[config.mk]
export PLATFORM = ihp-sg13g2
export DESIGN_NAME = rpn_stack_ctrl_flat
export DESIGN_NICKNAME = d
export VERILOG_FILES = /design/src/rtl/rpn_stack_ctrl_if.sv /design/src/rtl/rpn_stack_ctrl.sv /design/src/flat_wrapper.sv
export SDC_FILE = /design/constraint.sdc
export NUM_CORES = 1
export LEC_CHECK = 0
export ABC_AREA = 1
export BUFFER_PORTS_ARGS = -buffer_cell sg13g2_buf_2
export CAP_MARGIN = 25
export CORE_MARGIN = 25
export CORE_UTILIZATION = 60
export DETAILED_ROUTE_END_ITERATION = 8
export HOLD_SLACK_MARGIN = 0.06
export PLACE_DENSITY = 0.82
export RECOVER_POWER = 100
export SKIP_LAST_GASP = 1
export SYNTH_ARGS = -nofsm -noshare
export SYNTH_HDL_FRONTEND = slang
export SYNTH_SLANG_ARGS = --single-unit
export TNS_END_PERCENT = 20
[constraint.sdc]
create_clock -name Clk -period 3.6 [get_ports Clk]
set_clock_uncertainty 0.2 [all_clocks]
set_input_delay 0.9 -clock Clk [delete_from_list [all_inputs] [get_ports Clk]]
set_output_delay 0.9 -clock Clk [all_outputs]
set_load 0.01 [all_outputs]
[src/rtl/rpn_stack_ctrl_if.sv]
// Command/result handshake between a command source and the RPN stack controller.
// The master issues commands; the slave reports results, errors and depth.
interface rpn_stack_ctrl_if #(
  parameter int WIDTH = 4,
  parameter int DEPTH = 8
);
  localparam int DW = $clog2(DEPTH) + 1;

  logic             Cmd_Valid;
  logic             Cmd_Ready;
  logic [2:0]       Cmd_Op;
  logic [WIDTH-1:0] Cmd_Data;
  logic [WIDTH-1:0] Result;
  logic             Result_Valid;
  logic             Error;
  logic [DW-1:0]    Depth;

  modport master (
    output Cmd_Valid, Cmd_Op, Cmd_Data,
    input  Cmd_Ready, Result, Result_Valid, Error, Depth
  );

  modport slave (
    input  Cmd_Valid, Cmd_Op, Cmd_Data,
    output Cmd_Ready, Result, Result_Valid, Error, Depth
  );
endinterface

[src/rtl/rpn_stack_ctrl.sv]
// Reverse-Polish command sequencer sitting in front of an external stack:
// pushes literals, runs binary ALU ops on the top two entries, pops to Result.
//
// state    | meaning
// IDLE     | ready for a command; legality checked on accept
// PUSH_LIT | St_Push with the latched literal
// POP_B    | St_Pop for the top operand (B)
// POP_A    | St_Pop for the deeper operand (A); B visible on St_Data_Out
// EXEC     | A visible on St_Data_Out; result computed and registered
// WB_PUSH  | St_Push of the result; Result_Valid pulses
// POP_OUT  | St_Pop for a POP command
// WB_OUT   | popped value visible; Result follows St_Data_Out
module rpn_stack_ctrl #(
  parameter int WIDTH = 4,
  parameter int DEPTH = 8
) (
  input  logic             Clk,
  input  logic             Rst,
  rpn_stack_ctrl_if.slave  cmd,
  output logic             St_Push,
  output logic             St_Pop,
  output logic [WIDTH-1:0] St_Data_In,
  input  logic [WIDTH-1:0] St_Data_Out,
  input  logic             St_Full,
  input  logic             St_Empty
);
  localparam int DW = $clog2(DEPTH) + 1;

  localparam logic [2:0] OP_PUSH = 3'b000;
  localparam logic [2:0] OP_ADD  = 3'b001;
  localparam logic [2:0] OP_SUB  = 3'b010;
  localparam logic [2:0] OP_MUL  = 3'b011;
  localparam logic [2:0] OP_AND  = 3'b100;
  localparam logic [2:0] OP_OR   = 3'b101;
  localparam logic [2:0] OP_XOR  = 3'b110;
  localparam logic [2:0] OP_POP  = 3'b111;

  typedef enum logic [2:0] {
    IDLE, PUSH_LIT, POP_B, POP_A, EXEC, WB_PUSH, POP_OUT, WB_OUT
  } state_t;

  state_t             state;
  logic [DW-1:0]      depth_q;
  logic [WIDTH-1:0]   result_q;
  logic               result_valid_q;
  logic               error_q;
  logic [WIDTH-1:0]   st_data_in_q;
  logic [2:0]         op_q;
  logic [WIDTH-1:0]   b_q;
  logic [2*WIDTH-1:0] prod;
  logic [WIDTH-1:0]   alu_r;
  logic               illegal;

  assign St_Push    = (state == PUSH_LIT) || (state == WB_PUSH);
  assign St_Pop     = (state == POP_B) || (state == POP_A) || (state == POP_OUT);
  assign St_Data_In = st_data_in_q;

  assign cmd.Cmd_Ready    = (state == IDLE) && !Rst;
  assign cmd.Depth        = depth_q;
  assign cmd.Result_Valid = result_valid_q;
  assign cmd.Error        = error_q;
  // The popped word only appears on St_Data_Out in WB_OUT, so pass it straight through there.
  assign cmd.Result       = (state == WB_OUT) ? St_Data_Out : result_q;

  always_comb begin
    illegal = 1'b0;
    case (cmd.Cmd_Op)
      OP_PUSH: illegal = (depth_q == DW'(DEPTH)) || St_Full;
      OP_POP:  illegal = (depth_q == '0) || St_Empty;
      default: illegal = (depth_q < DW'(2));
    endcase
  end

  // St_Data_Out holds A during EXEC; B was captured one cycle earlier.
  assign prod = {{WIDTH{1'b0}}, St_Data_Out} * {{WIDTH{1'b0}}, b_q};

  always_comb begin
    alu_r = '0;
    case (op_q)
      OP_ADD:  alu_r = St_Data_Out + b_q;
      OP_SUB:  alu_r = St_Data_Out - b_q;
      OP_MUL:  alu_r = prod[WIDTH-1:0];
      OP_AND:  alu_r = St_Data_Out & b_q;
      OP_OR:   alu_r = St_Data_Out | b_q;
      OP_XOR:  alu_r = St_Data_Out ^ b_q;
      default: alu_r = '0;
    endcase
  end

  always_ff @(posedge Clk) begin
    if (Rst) begin
      state          <= IDLE;
      depth_q        <= '0;
      result_q       <= '0;
      result_valid_q <= 1'b0;
      error_q        <= 1'b0;
      st_data_in_q   <= '0;
      op_q           <= OP_PUSH;
      b_q            <= '0;
    end else begin
      result_valid_q <= 1'b0;
      error_q        <= 1'b0;
      if (St_Push)
        depth_q <= depth_q + DW'(1);
      else if (St_Pop)
        depth_q <= depth_q - DW'(1);

      case (state)
        IDLE: begin
          if (cmd.Cmd_Valid) begin
            op_q <= cmd.Cmd_Op;
            if (illegal) begin
              error_q <= 1'b1;
            end else begin
              case (cmd.Cmd_Op)
                OP_PUSH: begin
                  st_data_in_q <= cmd.Cmd_Data;
                  state        <= PUSH_LIT;
                end
                OP_POP:  state <= POP_OUT;
                default: state <= POP_B;
              endcase
            end
          end
        end
        PUSH_LIT: state <= IDLE;
        POP_B:    state <= POP_A;
        POP_A: begin
          b_q   <= St_Data_Out;
          state <= EXEC;
        end
        EXEC: begin
          result_q       <= alu_r;
          st_data_in_q   <= alu_r;
          result_valid_q <= 1'b1;
          state          <= WB_PUSH;
        end
        WB_PUSH: state <= IDLE;
        POP_OUT: begin
          result_valid_q <= 1'b1;
          state          <= WB_OUT;
        end
        WB_OUT: begin
          result_q <= St_Data_Out;
          state    <= IDLE;
        end
        default: state <= IDLE;
      endcase
    end
  end
endmodule

[src/flat_wrapper.sv]
// flat-port wrapper written by rule: the top's interface ports become plain ports
module rpn_stack_ctrl_flat 
#(
  parameter int WIDTH = 4,
  parameter int DEPTH = 8
)
  (Clk, Rst, St_Push, St_Pop, St_Data_In, St_Data_Out, St_Full, St_Empty, cmd_Cmd_Valid, cmd_Cmd_Op, cmd_Cmd_Data, cmd_Cmd_Ready, cmd_Result, cmd_Result_Valid, cmd_Error, cmd_Depth);
  rpn_stack_ctrl_if #(.WIDTH(WIDTH), .DEPTH(DEPTH)) cmd_i ();
  input  logic Clk;
  input  logic Rst;
  output logic St_Push;
  output logic St_Pop;
  output logic [WIDTH-1:0] St_Data_In;
  input  logic [WIDTH-1:0] St_Data_Out;
  input  logic St_Full;
  input  logic St_Empty;
  input wire logic [$bits(cmd_i.Cmd_Valid)-1:0] cmd_Cmd_Valid;
  input wire logic [$bits(cmd_i.Cmd_Op)-1:0] cmd_Cmd_Op;
  input wire logic [$bits(cmd_i.Cmd_Data)-1:0] cmd_Cmd_Data;
  output wire logic [$bits(cmd_i.Cmd_Ready)-1:0] cmd_Cmd_Ready;
  output wire logic [$bits(cmd_i.Result)-1:0] cmd_Result;
  output wire logic [$bits(cmd_i.Result_Valid)-1:0] cmd_Result_Valid;
  output wire logic [$bits(cmd_i.Error)-1:0] cmd_Error;
  output wire logic [$bits(cmd_i.Depth)-1:0] cmd_Depth;
  assign cmd_i.Cmd_Valid = cmd_Cmd_Valid;
  assign cmd_i.Cmd_Op = cmd_Cmd_Op;
  assign cmd_i.Cmd_Data = cmd_Cmd_Data;
  assign cmd_Cmd_Ready = cmd_i.Cmd_Ready;
  assign cmd_Result = cmd_i.Result;
  assign cmd_Result_Valid = cmd_i.Result_Valid;
  assign cmd_Error = cmd_i.Error;
  assign cmd_Depth = cmd_i.Depth;
  rpn_stack_ctrl #(.WIDTH(WIDTH), .DEPTH(DEPTH)) u_core (.Clk(Clk), .Rst(Rst), .cmd(cmd_i), .St_Push(St_Push), .St_Pop(St_Pop), .St_Data_In(St_Data_In), .St_Data_Out(St_Data_Out), .St_Full(St_Full), .St_Empty(St_Empty));
endmodule
==> results.sh, run 1 <==
export IMPL_outcome="finished clean"
export IMPL_antenna_found_initial=0
export IMPL_use_metal4_pct=0
export IMPL_clk_pin_slew_ns=0.04
export IMPL_metal3_usage_pct=8.10
export IMPL_leakage_uw=0.103
export IMPL_drv_cap=0
export IMPL_core_area_um2=5240
export IMPL_finalHoldViolCount=0
export IMPL_post_place_ws_ns=1.20
export IMPL_period_share_pct=67.7
export IMPL_cp_startpoint="St_Data_Out[0]"
export IMPL_syn_area_per_cell_um2=12.6
export IMPL_max_freq_mhz=410
export IMPL_holdWs_ns=0.116
export IMPL_ant_nets=0
export IMPL_globalplace_congestion=0.471
export IMPL_worst_path_max_fanout=5
export IMPL_yosysWarnings=1
export IMPL_wl_um=6270
export IMPL_initial_utilization_pct=62.4
export IMPL_grt_pass1_vias=1767
export IMPL_drc=0
export IMPL_layout_drive_gt1_share_pct=12.8
export IMPL_register_area_um2=1180
export IMPL_clock_latency_ns=0.19
export IMPL_die_h_um=124
export IMPL_fin_ws_ns=1.16
export IMPL_grt_overflow=0
export IMPL_postCtsSetupRepairBufs=0
export IMPL_area_delta_synth_final_pct=13.8
export IMPL_yosysTopAreaCell="dfrbpq_1"
export IMPL_grt_max_degree=9
export IMPL_multiInputGateArea_um2=1800
export IMPL_cp_data_arrival_time_ns=1.34
export IMPL_port_buffer_count=32
export IMPL_power_density_nw_per_um2=223
export IMPL_drv_fanout=0
export IMPL_root_buffer="buf_4"
export IMPL_min_path_type="reg2reg"
export IMPL_critPathCaptureType="output port"
export IMPL_ys_seq_elements=24
export IMPL_hold_buffers=0
export IMPL_vias_per_cell=5.46
export IMPL_syn_inst=260
export IMPL_ys_top_cells_by_area="dfrbpq_1, a21oi_1, nand2_1"
export IMPL_tightest_slew_ns=0.299
export IMPL_cts_resized=0
export IMPL_slew_violations=0
export IMPL_yosysSeqAreaShare_pct=36.0
export IMPL_cp_required_ns=2.50
export IMPL_hold_start="u_core.St_Data_In[0]$_SDFFE_PP0P_"
export IMPL_ir_drop_mv=2.05
export IMPL_report_final_setup_viol=0
export IMPL_synth_cell_types=30
export IMPL_post_dp_hpwl_um=5240
export IMPL_period_needed_ns=2.44
export IMPL_cts_max_level=2
export IMPL_wl_per_cell_um=19.6
export IMPL_cts_buffers=5
export IMPL_synth_top_area_share_pct=36.0
export IMPL_grtUsagemetal2_pct=15.8
export IMPL_crit_type="in2out"
export IMPL_die_width_um=124
export IMPL_cts_tree="built"
export IMPL_pin_count=33
export IMPL_ys_dominant_reg_cell="dfrbpq_1"
export IMPL_cts_sinks=24
export IMPL_first_iter_violations=88
export IMPL_grt_busiest_layer="Metal2"
export IMPL_worstSetupStartpointType="input pin"
export IMPL_setup_tns_ns=0
export IMPL_syn_cell_area_um2=3270
export IMPL_layout_nets=338
export IMPL_via_count=1748
export IMPL_taps=0
export IMPL_fp_row_count=19
export IMPL_drtPass1Iterations=4
export IMPL_grt_usage_pct=5.75
export IMPL_clock_path_buffers=2
export IMPL_grt_pass1_wl_um=10300
export IMPL_rsz0062_at_grt="no"
export IMPL_worstReg2RegStart="u_core.b_q[1]$_SDFFE_PP0P_"
export IMPL_max_slew_margin_rel_pct=88.1
export IMPL_diodes=0
export IMPL_dieArea_um2=15300
export IMPL_nFillCells=305
==> worst max-delay path, cell delays in order <==
cell,delay [ns]
buf_1,0.10
inv_1,0.10
a21oi_1,0.11
buf_1,0.13
==> final cells by class <==
cell class | instances | area share, %
clock buffer | 5 | 1.95
tie | 24 | 4.69
inverter | 36 | 5.66
timing repair buffer | 36 | 7.61
sequential | 24 | 31.6
multi-input combinational | 195 | 48.5
==> registers in the layout (all words and copies together), names as in the netlist <==
signal	cells
u_core.St_Data_In	4
u_core.b_q	4
u_core.cmd.Depth	4
u_core.result_q	4
u_core.op_q	3
u_core.state	3
u_core.cmd.Error	1
u_core.cmd.Result_Valid	1
==> layer usage <==
layer,part of all wire [%],routed length (um)
Metal5,0,0
Metal4,2.1,134
Metal3,38,2410
Metal2,59,3730
==> through the flow <==
step	utilization [%]	total power, uW	cell area (um2)	std cells
final	70.9	828	3720	320
after global placement	70.7	733	3710	315
after global routing	70.9	880	3720	320
after floorplan	-	655	3430	283
after detailed placement	70.7	740	3710	315
after CTS	72.1	847	3780	320
==> cells by family (layout without fill, tap and decap cells) <==
family | count (synthesis) | after routing | synth area share, %
buf+inv | 40 | 77 | 7.94
flops | 24 | 24 | 36.0
mux | 1 | 1 | 0.555
xor+xnor | 10 | 10 | 4.44
compound gates | 67 | 67 | 19.9
other cells | 1 | 24 | 0.222
simple gates | 117 | 117 | 31.0
==> final timing paths <==
kind	endpoint	slack, ns	cells past startpoint
worst max-delay path	cmd_Result[0]	1.16	4
worst min-delay path	u_core.St_Data_In[0]$_SDFFE_PP0P_	0.12	2
worst max register to register	u_core.St_Data_In[3]$_SDFFE_PP0P_	1.95	13
worst min register to register	u_core.St_Data_In[0]$_SDFFE_PP0P_	0.12	2
==> where the power goes <==
| group | total [uW] | internal [uW] | switching, uW |
|---|---|---|---|
| clock network | 109 | 51.3 | 57.9 |
| registers | 465 | 429 | 35.4 |
| logic | 254 | 94.4 | 159 |
==> synthesized netlist by cell type, types with 3 or more instances <==
cell and count:
a21oi_1 37, a21oi_2 4, a221oi_1 3, dfrbpq_1 24, inv_1 31, inv_2 3
nand2_1 38, nand2_2 15, nand2b_1 10, nand3_1 12, nor2_1 20, nor2_2 5
nor3_1 8, o21ai_1 22, xnor2_1 8
==> placed cells by master (no fill, tap or decap), types with 5 or more instances in the layout <==
cell type  instances
nand3_1           12
o21ai_1           22
tiehi             24
nand2_1           41
inv_1             32
dfrbpq_1          24
a21oi_1           38
nand2b_1          10
nor2_1            22
buf_4              5
xnor2_1            8
nand2_2           12
buf_2             12
nor3_1             8
buf_1             24
Power figures use the tool's default switching activity.
==> run 2, diff against run 1 <==
--- a/config.mk
+++ b/config.mk
@@ -9,10 +9,10 @@
 export BUFFER_PORTS_ARGS = -buffer_cell sg13g2_buf_2
 export CAP_MARGIN = 25
 export CORE_MARGIN = 25
-export CORE_UTILIZATION = 60
+export CORE_UTILIZATION = 52
 export DETAILED_ROUTE_END_ITERATION = 8
 export HOLD_SLACK_MARGIN = 0.06
-export PLACE_DENSITY = 0.82
+export PLACE_DENSITY = 0.75
 export RECOVER_POWER = 100
 export SKIP_LAST_GASP = 1
 export SYNTH_ARGS = -nofsm -noshare
==> constraint.sdc (replaced) <==
create_clock -name Clk -period 2.14 [get_ports Clk]
set_clock_uncertainty 0.2 [all_clocks]
set_input_delay 0.535 -clock Clk [delete_from_list [all_inputs] [get_ports Clk]]
set_output_delay 0.535 -clock Clk [all_outputs]
set_load 0.01 [all_outputs]
==> run 2 against run 1 <==
  * Register-to-register slack got worse by 1.5 ns
  * Sequential share of layout area about the same
  * Global-route usage decreased by 0.19 points
  * Final area decreased by 0.15%
  * Die area increased by 9.0%
  * Clock power increased by 64%
  * Combinational power increased by 69%
  * Non-clock buffer count unchanged
  * Worst hold slack about the same
  * Critical path depth unchanged
  * First-iteration DRC count increased by 9.1%
  * Power increased by 68%
  * Largest cell class unchanged
  * Highest routed layer unchanged
==> results.sh, run 2 (synthesis results as in run 1) <==
export IMPL_drtPass1Iterations=4
export IMPL_dr_wl_metal4_um=168
export IMPL_via_count=1749
export IMPL_grt_overflow=0
export IMPL_cp_slowest_cell="dfrbpq_1"
export IMPL_clock_path_buffers=2
export IMPL_diodes=0
export IMPL_cp_data_arrival_time_ns=1.10
export IMPL_min_path_type="reg2reg"
export IMPL_cts_tree="built"
export IMPL_critical_path_max_stage_delay_ns=0.24
export IMPL_worstSetupStartpointType="flip-flop"
export IMPL_fp_row_count=20
export IMPL_power_uw=1390
export IMPL_holdWs_ns=0.116
export IMPL_ir_drop_mv=4.68
export IMPL_first_iter_violations=96
export IMPL_wl_metal2_um=3420
export IMPL_grt_usage_pct=5.55
export IMPL_crit_type="reg2out"
export IMPL_report_final_setup_viol=0
export IMPL_layout_drive_gt1_share_pct=12.5
export IMPL_finalHoldViolCount=0
export IMPL_worst_path_max_fanout=7
export IMPL_layout_nets=338
export IMPL_postCtsSetupRepairBufs=0
export IMPL_crit_path_cell_trace="inv_1 > nor3_2 > mux2_1 > buf_1"
export IMPL_dr_wl_metal3_um=2740
export IMPL_vias_per_cell=5.47
export IMPL_wl_per_cell_um=19.8
export IMPL_drv_cap=0
export IMPL_taps=0
export IMPL_grt_pass1_vias=1731
export IMPL_max_freq_mhz=546
export IMPL_cts_sinks=24
export IMPL_rsz0062_at_grt="no"
export IMPL_max_slew_margin_rel_pct=88.1
export IMPL_die_h_um=129
export IMPL_core_area_um2=5950
export IMPL_post_dp_hpwl_um=5230
export IMPL_grt_max_degree=9
export IMPL_dieArea_um2=16700
export IMPL_pin_count=33
export IMPL_hold_buffers=0
export IMPL_ant_nets=0
export IMPL_final_cell_mix="nand2_1, a21oi_1, inv_1, dfrbpq_1, tiehi"
export IMPL_root_buffer="buf_4"
export IMPL_drv_fanout=0
export IMPL_cp_required_ns=1.40
export IMPL_period_share_pct=85.6
export IMPL_die_width_um=129
export IMPL_layout_commonest_cell="nand2_1"
export IMPL_leakage_uw=0.145
export IMPL_clk_pin_slew_ns=0.05
export IMPL_period_needed_ns=1.83
export IMPL_clock_latency_ns=0.19
export IMPL_power_density_nw_per_um2=375
export IMPL_setup_tns_ns=0
export IMPL_area_delta_synth_final_pct=13.6
export IMPL_cts_buffers=5
export IMPL_grt_pass1_wl_um=10400
export IMPL_wl_um=6340
export IMPL_cts_resized=0
export IMPL_critPathCaptureType="output port"
export IMPL_cts_max_level=2
export IMPL_drc=0
export IMPL_slew_violations=0
export IMPL_globalplace_congestion=0.486
export IMPL_outcome="finished clean"
export IMPL_port_buffer_count=32
export IMPL_antenna_found_initial=0
export IMPL_initial_utilization_pct=54.9
export IMPL_tightest_slew_ns=0.298
[run 2: cell count changes in the layout (fill, tap and decap cells not counted)]
cell / change
buf_1: -1
nor2_1: -1
nand2_1: +3
nand2_2: -3
nor2_2: +1
buf_2: +1
[run 2: layer usage]
metal   vias up  part of all wire [%]  global-route usage (%)
Metal2      749                    54                    14.3
Metal5        -                     0                       0
Metal3       35                    43                    8.60
Metal1      965                     -                       -
Metal4        0                   2.7                       0
[run 2: worst paths after layout]
kind,from,end,slack (ns),cells past startpoint
max reg2reg,u_core.b_q[1]$_SDFFE_PP0P_,u_core.St_Data_In[3]$_SDFFE_PP0P_,0.49,14
min reg2reg,u_core.St_Data_In[0]$_SDFFE_PP0P_,u_core.St_Data_In[0]$_SDFFE_PP0P_,0.12,2
min,u_core.St_Data_In[0]$_SDFFE_PP0P_,u_core.St_Data_In[0]$_SDFFE_PP0P_,0.12,2
max,u_core.state[1]$_SDFFE_PP0P_,cmd_Result[1],0.31,4
[run 2: report_power, final]
group | internal [uW] | switching, uW
sequential | 723 | 60.4
combinational | 159 | 271
clock | 86.2 | 93.2
[run 2: critical path, delay by kind of cell (launching register included)]
family,cells,cell delay (ns)
flip-flops,1,0.24
AND/OR/NAND/NOR,1,0.23
multiplexers,1,0.23
buffers and inverters,2,0.21
[run 2: layout make-up]
cell class / count / area (um2)
clock buffer: 5 / 72.6
sequential: 24 / 1180
multi-input combinational: 195 / 1790
fill: 362 / 2240
timing repair buffer: 36 / 285
tie: 24 / 174
inverter: 36 / 210
[run 2: through the flow]
step	utilization (%)	instances	setup WS, ns	instance area, um2
after floorplan	-	283	0.512	3430
after global placement	62.3	315	0.277	3710
after detailed placement	62.3	315	0.272	3710
after CTS	63.5	320	0.275	3780
after global routing	62.4	320	0.173	3710
final	62.4	320	0.308	3710
==> run 3, diff against run 2 <==
--- a/config.mk
+++ b/config.mk
@@ -5,11 +5,10 @@
 export SDC_FILE = /design/constraint.sdc
 export NUM_CORES = 1
 export LEC_CHECK = 0
-export ABC_AREA = 1
 export BUFFER_PORTS_ARGS = -buffer_cell sg13g2_buf_2
 export CAP_MARGIN = 25
 export CORE_MARGIN = 25
-export CORE_UTILIZATION = 52
+export CORE_UTILIZATION = 53
 export DETAILED_ROUTE_END_ITERATION = 8
 export HOLD_SLACK_MARGIN = 0.06
 export PLACE_DENSITY = 0.75
==> run 3 against run 2 <==
  * Cell count shrank 0.63%
  * Final area is 5.4% higher
  * Utilization down 1.2 points
  * Clock power barely moved
  * Synthesized area increased by 7.4%
  * Power is 7.9% lower
  * Combinational power decreased by 17%
  * Routed wire length grew 12%
  * Sequential power shrank 5.0%
  * Die area is 3.3% higher
  * Synthesized cell count shrank 0.77%
  * Largest power group unchanged
==> results.sh, run 3 <==
export IMPL_drc=0
export IMPL_cts_tree="built"
export IMPL_yosysWarnings=1
export IMPL_via_count=1880
export IMPL_min_path_type="reg2reg"
export IMPL_grt_overflow=0
export IMPL_drtPass1Iterations=4
export IMPL_holdWs_ns=0.113
export IMPL_wl_um=7070
export IMPL_worstSetupStartpointType="input pin"
export IMPL_final_cells=318
export IMPL_die_width_um=131
export IMPL_syn_cell_area_um2=3510
export IMPL_initial_utilization_pct=54.8
export IMPL_ys_dominant_reg_cell="dfrbpq_1"
export IMPL_report_final_setup_viol=0
export IMPL_postCtsSetupRepairBufs=0
export IMPL_drv_fanout=0
export IMPL_rrSetupSlack_ns=0.39
export IMPL_ys_top_cells_by_count="o21ai_1, nor2_1, dfrbpq_1, a21oi_1, nand2_1"
export IMPL_ys_top_cells_by_area="dfrbpq_1, o21ai_1, a21oi_1"
export IMPL_die_h_um=131
export IMPL_yosysSeqAreaShare_pct=33.5
export IMPL_tightest_slew_ns=0.346
export IMPL_layout_nets=336
export IMPL_leakage_uw=0.165
export IMPL_power_density_nw_per_um2=328
export IMPL_rsz0062_at_grt="no"
export IMPL_hold_start="u_core.St_Data_In[3]$_SDFFE_PP0P_"
export IMPL_ant_nets=0
export IMPL_cts_sinks=24
export IMPL_synth_compound_area_share_pct=20.0
export IMPL_layout_drive_gt1_share_pct=6.92
export IMPL_crit_type="in2out"
export IMPL_min_to="u_core.St_Data_In[3]$_SDFFE_PP0P_"
export IMPL_cp_data_arrival_time_ns=1.12
export IMPL_cts_buffers=5
export IMPL_muxShareOfSynthArea_pct=4.65
export IMPL_final_cell_mix="buf_1, o21ai_1, nor2_1, dfrbpq_1, tiehi"
export IMPL_grt_max_degree=9
export IMPL_outcome="finished clean"
export IMPL_synth_comb_area_leader="simple AND/OR/NAND/NOR gates"
export IMPL_dieArea_um2=17300
export IMPL_critPathCaptureType="output port"
export IMPL_period_needed_ns=1.85
export IMPL_syn_inst=258
export IMPL_clock_path_buffers=2
export IMPL_max_freq_mhz=539
export IMPL_grt_pass1_wl_um=11300
export IMPL_finalHoldViolCount=0
export IMPL_antenna_found_initial=0
export IMPL_taps=0
export IMPL_synth_xor_area_share_pct=6.20
export IMPL_worst_path_max_fanout=8
export IMPL_syn_area_per_cell_um2=13.6
export IMPL_area_delta_synth_final_pct=11.5
export IMPL_grt_usage_pct=5.55
export IMPL_wl_metal2_um=3890
export IMPL_clock_latency_ns=0.19
export IMPL_slew_violations=0
export IMPL_first_iter_violations=208
export IMPL_grt_pass1_vias=1872
export IMPL_hold_buffers=0
export IMPL_whs_path_depth=2
export IMPL_cts_max_level=2
export IMPL_ir_drop_mv=3.08
export IMPL_power_uw=1280
export IMPL_setup_tns_ns=0
export IMPL_clk_pin_slew_ns=0.04
export IMPL_dr_wl_metal3_um=2950
export IMPL_drv_cap=0
export IMPL_dr_wl_metal4_um=232
export IMPL_root_buffer="buf_4"
export IMPL_synth_top_area_share_pct=33.5
export IMPL_yosysTopAreaCell="dfrbpq_1"
export IMPL_worstReg2RegStart="u_core.b_q[1]$_SDFFE_PP0P_"
export IMPL_dp_cells=313
export IMPL_layout_commonest_cell="buf_1"
export IMPL_vias_per_cell=5.91
export IMPL_wl_per_cell_um=22.2
export IMPL_max_slew_margin_rel_pct=86.2
export IMPL_port_buffer_count=32
export IMPL_diodes=0
export IMPL_r2r_cells=8
export IMPL_core_area_um2=6400
export IMPL_globalplace_congestion=0.487
export IMPL_synth_cell_types=30
export IMPL_yosys_area_share_simple_pct=26.8
export IMPL_yosysMostFrequentCell="o21ai_1"
export IMPL_reg2reg_to="u_core.St_Data_In[3]$_SDFFE_PP0P_"
export IMPL_cts_resized=0
export IMPL_post_dp_hpwl_um=5670
export IMPL_cp_required_ns=1.40
export IMPL_ys_seq_elements=24
export IMPL_fp_row_count=21
export IMPL_period_share_pct=86.6
export IMPL_pin_count=33
-- run 3: worst max-delay path by stage --
stage,from,to,slack (ns)
floorplan,St_Data_Out[1],u_core.St_Data_In[3]$_SDFFE_PP0P_,0.39
global route,St_Data_Out[1],u_core.St_Data_In[3]$_SDFFE_PP0P_,0.19
detailed placement,St_Data_Out[1],u_core.St_Data_In[3]$_SDFFE_PP0P_,0.18
CTS,St_Data_Out[0],cmd_Result[0],0.30
finish,St_Data_Out[0],cmd_Result[0],0.29
global placement,St_Data_Out[1],u_core.St_Data_In[3]$_SDFFE_PP0P_,0.21
-- run 3: stage by stage --
step	instance area, um2	util [%]	worst slack (ns)
2_1_floorplan	3680	-	0.392
3_3_place_gp	3880	60.6	0.214
3_5_place_dp	3880	60.6	0.184
4_1_cts	3950	61.7	0.301
5_1_grt	3910	61.1	0.192
6_report	3910	61.1	0.286
-- run 3: critical path, cell delays in order --
cell and delay [ns]:
buf_2 0.10, buf_2 0.13, buf_2 0.12, mux2_1 0.13
buf_1 0.10
-- run 3: area by class of cell --
cell class	instances	area, um2
clock buffers	5	72.6
fillers	381	2490
inverters	14	78.0
multi-input cells	201	2020
flip-flops and latches	24	1180
tie cells	24	174
repair buffers	50	388
-- run 3: cell families after synthesis --
logic type,Yosys count
compound gates,69
xor+xnor,15
buf+inv,32
flops,24
mux,9
other cells,1
simple gates,108
-- run 3: power breakdown --
group / internal (uW) / switching, uW
logic: 150 / 208
clock network: 86.2 / 93.3
registers: 700 / 43.1
-- run 3: per-layer routing --
metal   part of all wire [%]  global-route usage, %
Metal4                   3.3                      0
Metal2                    55                   15.0
Metal5                     0                      0
Metal3                    42                   8.04
